[config.mk]
export PLATFORM = ihp-sg13g2
export DESIGN_NAME = alu_ctrl_decoder
export DESIGN_NICKNAME = d
export VERILOG_FILES = /design/src/rtl/alu_ctrl_decoder.sv
export SDC_FILE = /design/constraint.sdc
export NUM_CORES = 1
export LEC_CHECK = 0
export ABC_AREA = 1
export BUFFER_PORTS_ARGS = -buffer_cell sg13g2_buf_2
export CAP_MARGIN = 20
export CORE_ASPECT_RATIO = 0.75
export CORE_UTILIZATION = 49
export DETAILED_ROUTE_END_ITERATION = 7
export HOLD_SLACK_MARGIN = 0.12
export PLACE_DENSITY_LB_ADDON = 0.05
export SLEW_MARGIN = 20
export SYNTH_ARGS = -nofsm -noshare
export SYNTH_HDL_FRONTEND = slang
export SYNTH_SLANG_ARGS = --single-unit
[constraint.sdc]
create_clock -name CLK -period 1.2 [get_ports CLK]
set_clock_uncertainty 0.1 [all_clocks]
set_input_delay 0.06 -clock CLK [delete_from_list [all_inputs] [get_ports CLK]]
set_output_delay 0.06 -clock CLK [all_outputs]
set_load 0.005 [all_outputs]
[src/rtl/alu_ctrl_decoder.sv]
// RV32I decode stage for the integer ALU: registered entry with valid/ready on both sides.
// Optional 2-entry skid buffer with registered INSTR_READY when ALU_DEC_SKID_EN is defined.
module alu_ctrl_decoder #(
  parameter int DATA_WIDTH = 32,
  parameter int REG_ADDR_W = 5
) (
  input  logic                  CLK,
  input  logic                  RESET,
  input  logic                  FLUSH,
  input  logic                  INSTR_VALID,
  input  logic [DATA_WIDTH-1:0] INSTR,
  output logic                  INSTR_READY,
  output logic                  OUT_VALID,
  input  logic                  OUT_READY,
  output logic [2:0]            OUT_SELECT,
  output logic                  OUT_ROTATE,
  output logic                  OUT_NEG_B,
  output logic                  OUT_USE_IMM,
  output logic [DATA_WIDTH-1:0] OUT_IMM,
  output logic [REG_ADDR_W-1:0] OUT_RS1,
  output logic [REG_ADDR_W-1:0] OUT_RS2,
  output logic [REG_ADDR_W-1:0] OUT_RD,
  output logic                  OUT_REG_WRITE,
  output logic                  OUT_MEM_READ,
  output logic                  OUT_MEM_WRITE,
  output logic                  OUT_BRANCH,
  output logic                  OUT_BNE,
  output logic                  OUT_ILLEGAL
);

  localparam logic [6:0] OPC_OP     = 7'b0110011;
  localparam logic [6:0] OPC_OP_IMM = 7'b0010011;
  localparam logic [6:0] OPC_LOAD   = 7'b0000011;
  localparam logic [6:0] OPC_STORE  = 7'b0100011;
  localparam logic [6:0] OPC_LUI    = 7'b0110111;
  localparam logic [6:0] OPC_BRANCH = 7'b1100011;
  localparam logic [6:0] F7_BASE    = 7'h00;
  localparam logic [6:0] F7_ALT     = 7'h20;

  typedef struct packed {
    logic [2:0]            sel;
    logic                  rot;
    logic                  neg_b;
    logic                  use_imm;
    logic [DATA_WIDTH-1:0] imm;
    logic [REG_ADDR_W-1:0] rs1;
    logic [REG_ADDR_W-1:0] rs2;
    logic [REG_ADDR_W-1:0] rd;
    logic                  reg_write;
    logic                  mem_read;
    logic                  mem_write;
    logic                  branch;
    logic                  bne;
    logic                  illegal;
  } dec_t;

  typedef enum logic [1:0] {EMPTY, FULL, SKID} state_t;

  function automatic dec_t decode(input logic [DATA_WIDTH-1:0] ins);
    dec_t                  d;
    logic [2:0]            f3;
    logic [6:0]            f7;
    logic                  ok;
    logic                  is_reg;
    logic                  f7_ok;
    logic [DATA_WIDTH-1:0] imm_i;
    logic [DATA_WIDTH-1:0] shamt;
    d      = '0;
    f3     = ins[14:12];
    f7     = ins[31:25];
    ok     = 1'b1;
    is_reg = ins[5];
    f7_ok  = (f7 == F7_BASE);
    imm_i  = {{(DATA_WIDTH-12){ins[31]}}, ins[31:20]};
    shamt  = {{(DATA_WIDTH-5){1'b0}}, ins[24:20]};
    d.rs1  = REG_ADDR_W'(ins[19:15]);
    d.rs2  = REG_ADDR_W'(ins[24:20]);
    d.rd   = REG_ADDR_W'(ins[11:7]);
    case (ins[6:0])
      OPC_OP, OPC_OP_IMM: begin
        // OP and OP-IMM share the funct3 map; bit 5 of the opcode tells them apart
        d.reg_write = 1'b1;
        d.use_imm   = !is_reg;
        d.imm       = is_reg ? '0 : imm_i;
        case (f3)
          3'b000: begin d.sel = 3'd1; d.neg_b = is_reg & (f7 == F7_ALT);
                        ok = !is_reg | f7_ok | (f7 == F7_ALT); end
          3'b111: begin d.sel = 3'd2; ok = !is_reg | f7_ok; end
          3'b110: begin d.sel = 3'd3; ok = !is_reg | f7_ok; end
          3'b100: begin d.sel = 3'd4; ok = !is_reg | f7_ok; end
          3'b001: begin d.sel = 3'd7; ok = f7_ok;
                        if (!is_reg) d.imm = shamt; end
          3'b101: begin d.sel = 3'd6; d.rot = (f7 == F7_ALT); ok = f7_ok | (f7 == F7_ALT);
                        if (!is_reg) d.imm = shamt; end
          default: ok = 1'b0;
        endcase
      end
      OPC_LOAD: begin
        d.sel = 3'd1; d.use_imm = 1'b1; d.imm = imm_i;
        d.mem_read = 1'b1; d.reg_write = 1'b1;
      end
      OPC_STORE: begin
        d.sel = 3'd1; d.use_imm = 1'b1; d.mem_write = 1'b1;
        d.imm = {{(DATA_WIDTH-12){ins[31]}}, ins[31:25], ins[11:7]};
      end
      OPC_LUI: begin
        d.sel = 3'd0; d.use_imm = 1'b1; d.reg_write = 1'b1;
        d.imm = {ins[DATA_WIDTH-1:12], 12'b0};
      end
      OPC_BRANCH: begin
        // equality is resolved from the ALU ZERO flag, so DATA2 is passed through
        d.sel = 3'd0; d.branch = 1'b1; d.bne = f3[0]; ok = (f3[2:1] == 2'b00);
        d.imm = {{(DATA_WIDTH-12){ins[31]}}, ins[7], ins[30:25], ins[11:8], 1'b0};
      end
      default: ok = 1'b0;
    endcase
    if (!ok) begin
      d         = '0;
      d.illegal = 1'b1;
    end else if (ins[11:7] == 5'd0) begin
      d.reg_write = 1'b0;
    end
    return d;
  endfunction

  // Stage p0: combinational decode of the incoming word
  dec_t   dec_p0;
  logic   acc_p0;
  assign dec_p0 = decode(INSTR);
  assign acc_p0 = INSTR_VALID & INSTR_READY;

  // Stage p1: held entry, plus skid entry in the buffered build
  state_t state_q, state_d;
  dec_t   data_p1;
  dec_t   out_p1;
  logic   vld_p1;
  logic   cons_p1;
  logic   ld_main;
`ifdef ALU_DEC_SKID_EN
  dec_t   data_sk;
  logic   ld_skid;
  logic   ld_from_skid;
  logic   rdy_q;
`endif

  assign vld_p1  = (state_q != EMPTY);
  assign cons_p1 = vld_p1 & OUT_READY;

  always_comb begin
    state_d = state_q;
    ld_main = 1'b0;
`ifdef ALU_DEC_SKID_EN
    ld_skid      = 1'b0;
    ld_from_skid = 1'b0;
`endif
    case (state_q)
      EMPTY: if (acc_p0) begin ld_main = 1'b1; state_d = FULL; end
      FULL: begin
        if (cons_p1) begin
          if (acc_p0) ld_main = 1'b1;
          else        state_d = EMPTY;
        end
`ifdef ALU_DEC_SKID_EN
        else if (acc_p0) begin
          ld_skid = 1'b1;
          state_d = SKID;
        end
`endif
      end
`ifdef ALU_DEC_SKID_EN
      SKID: if (cons_p1) begin ld_from_skid = 1'b1; state_d = FULL; end
`endif
      default: state_d = EMPTY;
    endcase
    if (FLUSH) state_d = EMPTY;
  end

  always_ff @(posedge CLK) begin
    if (RESET) state_q <= EMPTY;
    else       state_q <= state_d;
  end

  always_ff @(posedge CLK) begin
`ifdef ALU_DEC_SKID_EN
    if (ld_from_skid) data_p1 <= data_sk;
    else if (ld_main) data_p1 <= dec_p0;
    if (ld_skid)      data_sk <= dec_p0;
`else
    if (ld_main)      data_p1 <= dec_p0;
`endif
  end

`ifdef ALU_DEC_SKID_EN
  always_ff @(posedge CLK) begin
    if (RESET) rdy_q <= 1'b1;
    else       rdy_q <= (state_d != SKID);
  end
  assign INSTR_READY = !RESET & (rdy_q | FLUSH);
`else
  assign INSTR_READY = !RESET & ((state_q == EMPTY) | OUT_READY | FLUSH);
`endif

  // Invalid entries present all-zero controls; data registers need no reset
  assign out_p1        = vld_p1 ? data_p1 : '0;
  assign OUT_VALID     = vld_p1;
  assign OUT_SELECT    = out_p1.sel;
  assign OUT_ROTATE    = out_p1.rot;
  assign OUT_NEG_B     = out_p1.neg_b;
  assign OUT_USE_IMM   = out_p1.use_imm;
  assign OUT_IMM       = out_p1.imm;
  assign OUT_RS1       = out_p1.rs1;
  assign OUT_RS2       = out_p1.rs2;
  assign OUT_RD        = out_p1.rd;
  assign OUT_REG_WRITE = out_p1.reg_write;
  assign OUT_MEM_READ  = out_p1.mem_read;
  assign OUT_MEM_WRITE = out_p1.mem_write;
  assign OUT_BRANCH    = out_p1.branch;
  assign OUT_BNE       = out_p1.bne;
  assign OUT_ILLEGAL   = out_p1.illegal;

endmodule

==> run summary, run 1 <==
Count of H-tree levels built during CTS: 4. Once layout is done, the placed cells without fillers occupy 9820 um^2. The run gives 57.7% as the part of the power in registers. The run gives 25 as the number of rows created at floorplan. The tools report the number of buffers inserted during clock tree synthesis as 17. For the pin with the worst max-slew slack, the measured transition is 0.1920 ns. Max-cap violations in this run came to 0.

Synthesis inferred 60 register bits. In this run the count of I/O pins placed on the die edge is 98. After synthesis, the mean cell area works out to 12.57 um^2. STA classifies the critical path startpoint as an input port. After clock tree synthesis, the clock-pin slew on the worst setup and hold paths is 0.03 ns. Of the post-synthesis cell area, the dominant cell type holds 45.51%. At the end of routability-driven placement, the weighted congestion stood at 0.5055. TritonCTS built the clock tree. The biggest area contributor in the post-synthesis netlist is sg13g2_dfrbpq_1. The post-cts hold buffer count was 48.

The number of global-route vias before repair is 4000, and the height of the die is 134.4 um. After detailed routing, no signal wire sits above Metal4. The core region is 12470 um^2. The logs give 4 for the number of detailed-routing iterations run before antenna repair and 8.5% for the fraction of power consumed by combinational cells. The fraction of layout cells with a size suffix above 1 was 24.03%; the worst-case vdd ir drop was 0.01677 V. After synthesis, the most frequently instantiated cells are sg13g2_nand2_1 (202), sg13g2_inv_1 (82), sg13g2_dfrbpq_1 (60). The relative slew slack is 92.34%, and the initial antenna violation count is 0. Traced cell by cell, the critical path runs through buf_2 > nand2_2 > nor3_2 > nand2_2 > inv_1 > buf_2 > nand2_2 > dlygate4sd3_1 > o21ai_1 > nand3_1 > nand2_1. The sequential cell area fraction in the yosys report is 45.51%.

In the post-synthesis netlist, the biggest area contributors are sg13g2_dfrbpq_1 (46%), sg13g2_nand2_1 (23%), sg13g2_nand3_1 (7.2%). After the first detailed-routing iteration, the DRC count stood at 272. The count of pins over their slew limit is 0. Internal power comes to 3.946 mW. The detail route stage leaves a number of antenna-violating nets equal to 0. The net count of the finished layout is 838. For the well-tap cell count, the log shows 0. For this run, the top clock speed supported by timing is 841.3 MHz.

The HPWL after detailed placement is 11510 um. The count of buffers from port buffering was 97. The number of max-fanout violations in the final report is 1.

Setup repair after global routing could not meet its margin everywhere. The analysis attributes to net switching a power of 0.7777 mW. The worst path uses 99.06% of the clock period. For the post-detailed-route DRC marker count, the log shows 0. Starting density of the core: 51.78%.

The critical path in this run is classified as input port to register. The global-route wire length before repair came out at 24350 um. For the post-synthesis cell area, the log shows 6459 um^2. The most used flip-flop cell after synthesis is sg13g2_dfrbpq_1. The required time of the worst setup path came out at 1.31 ns.

The sink count of the clock tree is 60, and the clock period minus worst slack is 1.189 ns. Wires add up to 15820 um. The die covers 22530 um^2.

The largest net degree at the start of global routing was 17. The cell at the root of the clock tree is sg13g2_buf_4. The setup violation total in the final timing report was 0.

The slowest stage of the critical path belongs to the cell sg13g2_dlygate4sd3_1. Of all nets on the critical path, the largest fanout is 4. The tools report the sum of Metal3 wire segment lengths after detailed routing as 6580 um. The most numerous cell type found on the critical path is sg13g2_nand2_2. On the worst path, the slowest cell contributes a delay of 0.40 ns. In the final timing run, aggregate negative setup slack is 0 ns. The number of distinct library cell variants in the gate-level netlist after synthesis was 25; the utilization after layout was 78.72%. For this run, the total global-route usage over all layers was measured as 9.481%. The worst-case hold slack was -0.1334 ns. The static power due to leakage came out at 238.5 nW. Across all layers, the routed design uses 3893 vias.

Synthesis produced a netlist whose cell count is 514. For the wire length the detailed router placed on Metal2, the log shows 8872 um. The path category of the worst min-delay check is input port to register. The run gives 1 as the count of yosys warnings during synthesis. Layout overhead on the synthesized area: 52.02%. In this run the horizontal extent of the chip is 167.6 um. Areal power density over the cells: 481.0 nW/um^2. In the routed layout, each cell is associated on average with a via count of 4.848.

Final-report hold violation count: 2. The most common cell in the netlist is sg13g2_nand2_1. The longest clock path from root to sink contains 2 buffers.

The post-detailed-route wirelength per cell works out to 19.70 um. Detailed routing placed a total of 369 um of wire on Metal4. The remaining global-route overflow is 0.

The worst setup path is captured at a register. The checks that failed: negative hold slack, max-fanout violations. The repair_antennas step left the layout with diodes totalling 0.

After detailed placement, the total cell area comes to 8234 um^2. The later pin in the worst-skew pair is clocked with a latency of 0.33 ns. For the worst setup path, the data arrival time is 1.30 ns. The run finished, with violations left.

Net switching is 16.46% of the power. For the relative contribution of the clock network to total power, the log shows 33.8%.
[worst max-delay path: cells and delay by family]
kind            cells  cell delay (ns)
buf+inv             4             0.65
simple gates        6             0.49
compound gates      1             0.12
[power groups by stage]
stage / Sequential [mW] / Clock, mW / Combinational [mW]
5_1_grt: 2.72 / 1.72 / 0.434
3_5_place_dp: 2.75 / 0 / 0.249
3_3_place_gp: 2.75 / 0 / 0.247
2_1_floorplan: 2.75 / 0 / 0.122
6_report: 2.72 / 1.60 / 0.401
4_1_cts: 2.72 / 1.63 / 0.345
[per-stage QoR]
| stage | instances | setup slack [ns] | power, mW |
|---|---|---|---|
| floorplan | 573 | 0.02526 | 2.870 |
| global placement | 730 | -0.03524 | 2.995 |
| detailed placement | 730 | -0.08749 | 2.998 |
| CTS | 799 | -0.01523 | 4.696 |
| global route | 803 | -0.05731 | 4.876 |
| finish | 803 | 0.01129 | 4.723 |
[path summary, 6_finish.rpt]
path / cells after the start / end / slack [ns] / from
worst max-delay path: 11 / data_p1[32] / 0.01 / INSTR[1]
worst min-delay path: 3 / data_p1[4] / -0.13 / INSTR[4]
worst max register to register: 8 / data_p1[24] / 0.02 / state_q[0]
worst min register to register: 2 / data_p1[26] / 0.19 / data_p1[26]
[final cells by class]
class	count	area, um^2
Clock inverter	4	21.77
Multi-Input combinational cell	340	2820
Inverter	85	469.9
Clock buffer	17	391.9
Sequential cell	60	2941
Timing Repair Buffer	237	2740
Tie cell	60	435.5
Fill cell	588	2654
[routing by layer]
metal   track usage, %  vias to the layer above
Metal1               -                     2121
Metal2           24.90                     1700
Metal3           14.38                       72
Metal4         0.06271                        0
Metal5               0                        -
[layout by cell type, fill, tap and decap left out, types with 2 or more instances in the layout]
cell type | Yosys | routed
sg13g2_nand2_1 | 202 | 191
sg13g2_buf_2 | 9 | 103
sg13g2_inv_1 | 82 | 85
sg13g2_tiehi | 1 | 60
sg13g2_dfrbpq_1 | 60 | 59
sg13g2_buf_1 | 15 | 56
sg13g2_nand3_1 | 51 | 51
sg13g2_dlygate4sd3_1 | 0 | 47
sg13g2_buf_8 | 4 | 36
sg13g2_nand2_2 | 17 | 28
sg13g2_o21ai_1 | 20 | 20
sg13g2_nor2_1 | 19 | 18
sg13g2_buf_4 | 0 | 12
sg13g2_nor3_1 | 7 | 6
sg13g2_a21oi_1 | 6 | 5
sg13g2_nor2b_1 | 6 | 5
sg13g2_inv_2 | 3 | 4
sg13g2_nor3_2 | 2 | 3
sg13g2_and2_1 | 2 | 2
sg13g2_a21oi_2 | 1 | 2
sg13g2_nor2_2 | 1 | 2
[kinds of logic (layout without fill, tap and decap cells)]
family | count (synthesis) | after routing | synth area share [%]
and+or+nand+nor | 310 | 310 | 38.20
buffers and inverters | 113 | 343 | 11.66
DFF | 60 | 60 | 45.51
AOI/OAI and AO/OA | 29 | 29 | 4.241
other | 1 | 60 | 0.1124
muxes | 1 | 1 | 0.2809
[flip-flops by register name (all words and copies together), names as in the netlist]
register	cells
state_q	1
data_p1	59
[timing repair]
item                                    in CTS  in global routing
hold endpoints to repair                    60                  5
resized for setup                           25                 46
endpoints found under the setup margin      61                 79
setup buffers                                0                  6
pin swaps                                    0                 23
No activity file was read; power rests on OpenSTA's default activity.
==> run 2: changes to the inputs <==
clock period = 1.05 ns   (was 1.2 ns; I/O delays follow)
==> run summary, run 2 (synthesis gave the netlist of run 1 again) <==
The run finished, with violations left. The final reports fail on max-fanout violations, negative setup slack. The worst-case hold slack was 0.07514 ns; the areal power density over the cells was 510.3 nW/um^2.

The smallest setup slack after layout was -0.1862 ns; the overall fraction of global-route tracks in use was 10.54%. Cell internal power was estimated by the tool at 4.659 mW. Cells fill 89.64% of the core in the end. At the later pin of the worst-skew pair, clock insertion delay measures 0.33 ns. VDD sags by at most 0.006639 V. Power comes to 5.706 mW. Measured against its own limit, the worst slew margin works out to 92.29%.

The number of antenna repair diodes is 0, and the transition time of the tightest slew-check pin is 0.1934 ns. Along the worst path, the maximum fanout reaches 7. The clock passes through at most 2 buffers. In this run the clock root is driven by a sg13g2_buf_4.

The first TritonRoute pass finished after 4 iterations. The aggregate routed wire length was 21520 um; the count of pins over their slew limit was 0. The first global-routing pass estimated 26670 um of wire. The count of buffers from port buffering came out at 97. After the first detailed-routing iteration, the DRC count stood at 516.

Traced cell by cell, the critical path runs through nor2b_2 > nor3_2 > buf_2 > buf_16 > buf_8 > buf_8 > nand3_1 > nand2_1. Dividing the detail-routed via count by the number of cells gives 5.536. The tools report the setup violation total in the final timing report as 109. Together, buffers and inverters on the worst path number 4. STA classifies the critical path endpoint as a register.

The worst setup path is of the register to register kind. The HPWL after detailed placement was 11910 um; the largest net degree at the start of global routing was 17. The min-delay analysis places its worst path in the category input port to register. In the finished design, the share of the clock period the worst path needs comes to 117.7%.

With fillers left out, the area of the finished cells amounts to 11180 um^2. In this run the static leakage power is 217.9 nW. In this design, the stage delay of the slowest critical-path cell is 0.19 ns. The net total in the final layout came out at 863. The number of buffers inserted during clock tree synthesis was 17. In this run, the clock network consumes 33.6% of the power. Setup repair after global routing could not meet its margin everywhere. At the end of routability-driven placement, the weighted congestion stood at 0.5066. The run gives 0 as the final-report hold violation count. The largest registers in the layout are data_p1: 59 flops, state_q: 1 flops.

Based on the critical path, the design can be clocked at up to 809.0 MHz. In the final layout, the share of cells above drive strength 1 is 36.84%. The I/O pin total is 98. Starting density of the core: 51.78%. The post-detailed-route wirelength per cell came out at 25.99 um. The number of flip-flops in the largest register was 59; the layout overhead on the synthesized area was 73.12%.

In the layout the commonest cells are sg13g2_nand2_1 (139), sg13g2_buf_2 (105), sg13g2_nand2_2 (80). Combinational logic is responsible for 11.8% of the overall power. After floorplanning, the core was sized to cover 12470 um^2. CTS built an H-tree with a depth of 4. The post-detailed-route DRC marker count came out at 0.

The worst setup path is launched from a register. The kind of cell with the highest combined delay along the critical path is simple AND/OR/NAND/NOR gates. The part of the power in registers is 54.6%, and the number of max-cap violations is 0.

Largest register by flop count: data_p1. The run gives 1 as the number of max-fanout violations in the final report. CTS saw 60 sinks. The clock slew seen by the registers of the worst setup and hold paths is 0.04 ns. Among the stages of the critical path, the cell type that occurs most often is sg13g2_buf_8.

In this run the power spent charging and discharging nets is 1.046 mW. After floorplanning, the core was divided into 25 placement rows. TritonCTS built the clock tree.

The routed layout has 4584 vias. Data on the critical path is required at its endpoint by 1.16 ns. Number of global-route vias before repair: 4143.

The run gives 1.35 ns as the critical path data arrival time. For this design, the slowest cell found on the critical path is sg13g2_dfrbpq_2. The height of the die is 134.4 um. From left edge to right edge, the die measures 167.6 um.

The initial antenna violation count came out at 0. Of the total power, the share spent switching nets is 18.34%. The placed standard-cell area came out at 8502 um^2. The flow inserted 0 tap cells. The die covers 22530 um^2. The most common cell after layout, fill and taps aside was sg13g2_nand2_1. The run gives 0 as the remaining global-route overflow. Subtracting the final worst setup slack from the clock period gives 1.236 ns.

Once detail routing completed, the nets flagged for antenna violations numbered 0.
[run 2: power by group through the flow]
stage	Sequential, mW	Clock, mW	Combinational, mW
after floorplan	3.14	0	0.156
after global placement	3.14	0	0.320
after detailed placement	3.14	0	0.325
after CTS	3.11	1.87	0.519
after global routing	3.11	2.03	0.710
final	3.11	1.92	0.676
[run 2: metal layers]
metal / track usage (%) / wire length, um
Metal4: 0.2299 / 2216
Metal3: 14.96 / 7858
Metal2: 28.89 / 11420
Metal5: 0 / 22
[run 2: area by class of cell]
type / count / area [um^2]
timing repair buffer: 262 / 3819
multi-input combinational: 340 / 3025
sequential: 60 / 2941
fill: 358 / 1292
inverter: 85 / 547.9
tie: 60 / 435.5
clock buffer: 17 / 391.9
clock inverter: 4 / 21.77
[run 2: worst paths after layout]
| check | cells after the start | start | end | slack [ns] |
|---|---|---|---|---|
| hold reg to reg | 2 | data_p1[28] | data_p1[28] | 0.20 |
| setup reg to reg | 8 | state_q[0] | data_p1[16] | -0.19 |
| setup / recovery | 8 | state_q[0] | data_p1[16] | -0.19 |
| hold / removal | 7 | INSTR[2] | data_p1[21] | 0.08 |
[run 2: metrics by stage]
| stage | setup WS (ns) | cells | setup TNS, ns |
|---|---|---|---|
| floorplan | -0.07796 | 573 | -3.462 |
| global placement | -0.1630 | 745 | -6.283 |
| detailed placement | -0.2424 | 745 | -10.84 |
| CTS | -0.04627 | 819 | -2.114 |
| global route | -0.2744 | 828 | -17.58 |
| finish | -0.1862 | 828 | -9.178 |
[run 2: worst reg2reg max path, delay by kind of cell, from the launching register on]
family,cells,stage delay (ns)
buffers and inverters,4,0.39
flip-flops,1,0.19
AND/OR/NAND/NOR,4,0.42
[run 2: timing repair]
item / CTS / global route
endpoints found under the hold margin: 60 / 3
pin swaps: 27 / 38
hold buffers: 50 / 1
endpoints found under the setup margin: 109 / 119
gates cloned: 0 / 0
resized for setup: 101 / 94
setup buffers: 4 / 8
==> run 3: changes to the inputs <==
REMOVE_ABC_BUFFERS = 1   (was default)
==> run summary, run 3 (synthesis gave the netlist of run 1 again) <==
The run finished, with violations left. The final reports fail on negative hold slack, max-fanout violations, negative setup slack. Power spread over the standard cell area amounts to 491.0 nW/um^2.

The nature of the critical path endpoint is a register. The clock period minus worst slack was 1.269 ns. For the worst-skew pair, the clock arrives at the later sink with an insertion delay of 0.34 ns. The slowest stage of the critical path belongs to the cell sg13g2_dlygate4sd3_1. Once layout is done, the placed cells without fillers occupy 11830 um^2. Traced cell by cell, the critical path runs through buf_2 > nor2_1 > nand3_1 > nor2b_1 > buf_1 > dlygate4sd3_1 > and2_1 > nand4_1 > o21ai_1. The horizontal die dimension was 167.6 um; the number of max-cap violations was 0. The number of buffers inserted during clock tree synthesis was 17. Setup repair after global routing could not meet its margin everywhere. The H-tree was split into 4 levels.

The library cell used most frequently in the layout, excluding fill and tap cells, is sg13g2_nand2_2. The worst-case vdd ir drop came out at 0.008130 V. In the routed design, unresolved DRC markers number 0.

Summing all multi-input logic gate instances after layout gives 3295 um^2. In this run the core area contains 25 standard-cell rows. The tools report the worst-case hold slack as -0.1327 ns. The number of max-fanout violations in the final report was 1; the via count of the routed design was 5041. Pin placement for this block handled 98 I/O pins.

From synthesis to final layout, the design area changed by 83.17%. STA puts the critical path data required time at 1.14 ns. The number of antenna repair diodes came out at 0. After global routing the overflow that remains totals 0.

The height of the die is 134.4 um, and the smallest setup slack after layout is -0.2187 ns. The congestion estimate from routability-driven global placement came to 0.5048. The net total in the final layout is 871, and the utilization after layout is 94.85%. TritonCTS built the clock tree.

Measured against its own limit, the worst slew margin works out to 92.21%. The count of buffers added on input and output ports is 97. Timing would allow up to 788.2 MHz.

Summed over all cells, the static leakage comes to 216.7 nW. The number of global-route vias before repair is 4314. The min-delay analysis places its worst path in the category input port to register. At the pin with the least slew margin, the transition time is 0.1953 ns. The count of pins over their slew limit was 0. The largest registers in the layout are data_p1: 59 flops, state_q: 1 flops. The clock drives 60 sinks. The type of element launching the critical path is an input port.

The largest net degree at the start of global routing came out at 17. The worst hold path begins at INSTR_VALID. The placed instances occupy a cell area of 8528 um^2.

The cell at the root of the clock tree is sg13g2_buf_4. Setup violations remaining at the end of the flow were counted as 113. Aggregate routed wire length: 24920 um.

Area of the core: 12470 um^2. Of all nets on the critical path, the largest fanout is 2. data_p1 holds more flip-flops than any other register. The first detailed-routing pass ran for 5 iterations. The startpoint identified for the worst register-to-register timing path is state_q[0].

Counting the fill cells in the layout gives 203. The share of the cycle needed by the critical path after routing works out to 120.8%. The wire-length estimate of the detail-placed layout is 11610 um. Clock-pin slew was measured on the worst setup and hold paths at 0.04 ns. Overall fraction of global-route tracks in use: 11.37%.

The top cell types in the final layout, fill and taps aside, are sg13g2_nand2_2 (150), sg13g2_buf_2 (98), sg13g2_nand2_1 (69). Launching element of the worst setup path: INSTR[27]. In this run, the number of DRC markers left after iteration 0 of detailed routing was 678. The count of nets left with antenna violations once routing finished came out at 0. Biggest cell delay along the critical path: 0.38 ns.

For the well-tap cell count, the log shows 0. The die area is 22530 um^2, and the critical path data arrival time is 1.36 ns. The first global-routing pass estimated 28860 um of wire. The vias per cell is 6.030, and the number of buffers on the longest clock path is 2. By startpoint and endpoint, the worst setup path is classified as input port to register.

For this configuration, the core starts out at a cell density of 51.78%. The number of flip-flops in the largest register was 59; the post-detailed-route wirelength per cell was 29.81 um. In the final layout, the share of cells above drive strength 1 is 48.33%.

Registers take 2941 um^2. For the initial antenna violation count, the log shows 0. Final-report hold violation count: 1.
-- run 3: cell count changes in the layout (fill, tap and decap cells not counted), moves of 3 or more --
cell,previous run,this run
sg13g2_nand2_1,139,69
sg13g2_dlygate4sd2_1,0,3
sg13g2_nand2_2,80,150
sg13g2_inv_2,40,60
sg13g2_nor2_1,18,15
sg13g2_buf_2,105,98
sg13g2_nor2_2,2,5
sg13g2_buf_4,5,8
sg13g2_buf_16,23,30
sg13g2_inv_1,48,28
sg13g2_buf_1,57,62
sg13g2_dlygate4sd3_1,51,46
-- run 3: report_power, final --
part           switching (mW)  total, mW  internal [mW]
registers             0.00933       3.11           3.10
clock network           0.770       1.93           1.16
logic                   0.323      0.765          0.442
total                    1.10       5.81           4.71
-- run 3: stage by stage --
| stage | hold WS [ns] | TNS [ns] | instances | power [mW] | worst slack [ns] |
|---|---|---|---|---|---|
| finish | -0.1327 | -7.963 | 836 | 5.809 | -0.2187 |
| global route | -0.1643 | -14.38 | 836 | 5.946 | -0.2838 |
| CTS | -0.1885 | -3.672 | 824 | 5.585 | -0.06418 |
| detailed placement | 0.08721 | -9.067 | 748 | 3.470 | -0.2078 |
| global placement | 0.08118 | -6.944 | 748 | 3.464 | -0.1592 |
| floorplan | 0.01040 | -95.67 | 545 | 3.259 | -1.806 |
-- run 3: area by class of cell --
class,count,share of cell area [%]
Sequential cell,60,24.86
Clock inverter,4,0.1840
Inverter,85,4.938
Tie cell,60,3.680
Timing Repair Buffer,270,35.18
Clock buffer,17,3.312
Multi-Input combinational cell,340,27.85
-- run 3: worst paths after layout --
| path | endpoint | slack [ns] | cells after the start |
|---|---|---|---|
| max | data_p1[54] | -0.22 | 9 |
| min | state_q[0] | -0.13 | 3 |
| max reg2reg | data_p1[21] | -0.20 | 8 |
| min reg2reg | data_p1[49] | 0.20 | 2 |
-- run 3: layer usage --
metal	share of wire [%]	track usage [%]	up-vias	routed length [um]
Metal5	0.19	0	-	48
Metal4	14	0.7943	14	3524
Metal3	36	15.39	475	9084
Metal2	49	31.67	2372	12260
Metal1	-	-	2180	-
-- run 3: repair_timing --
item                                   in CTS  in global routing
pin swaps                                  48                 42
endpoints found under the hold margin      59                  6
resized for setup                         188                127
hold buffers                               48                  2
setup buffers                               7                 14
setup endpoints to repair                 107                120
-- run 3: critical path, delay by kind of cell --
| family | cells | cell delay (ns) |
|---|---|---|
| AOI/OAI and AO/OA | 1 | 0.15 |
| and+or+nand+nor | 5 | 0.61 |
| buffers and inverters | 3 | 0.55 |
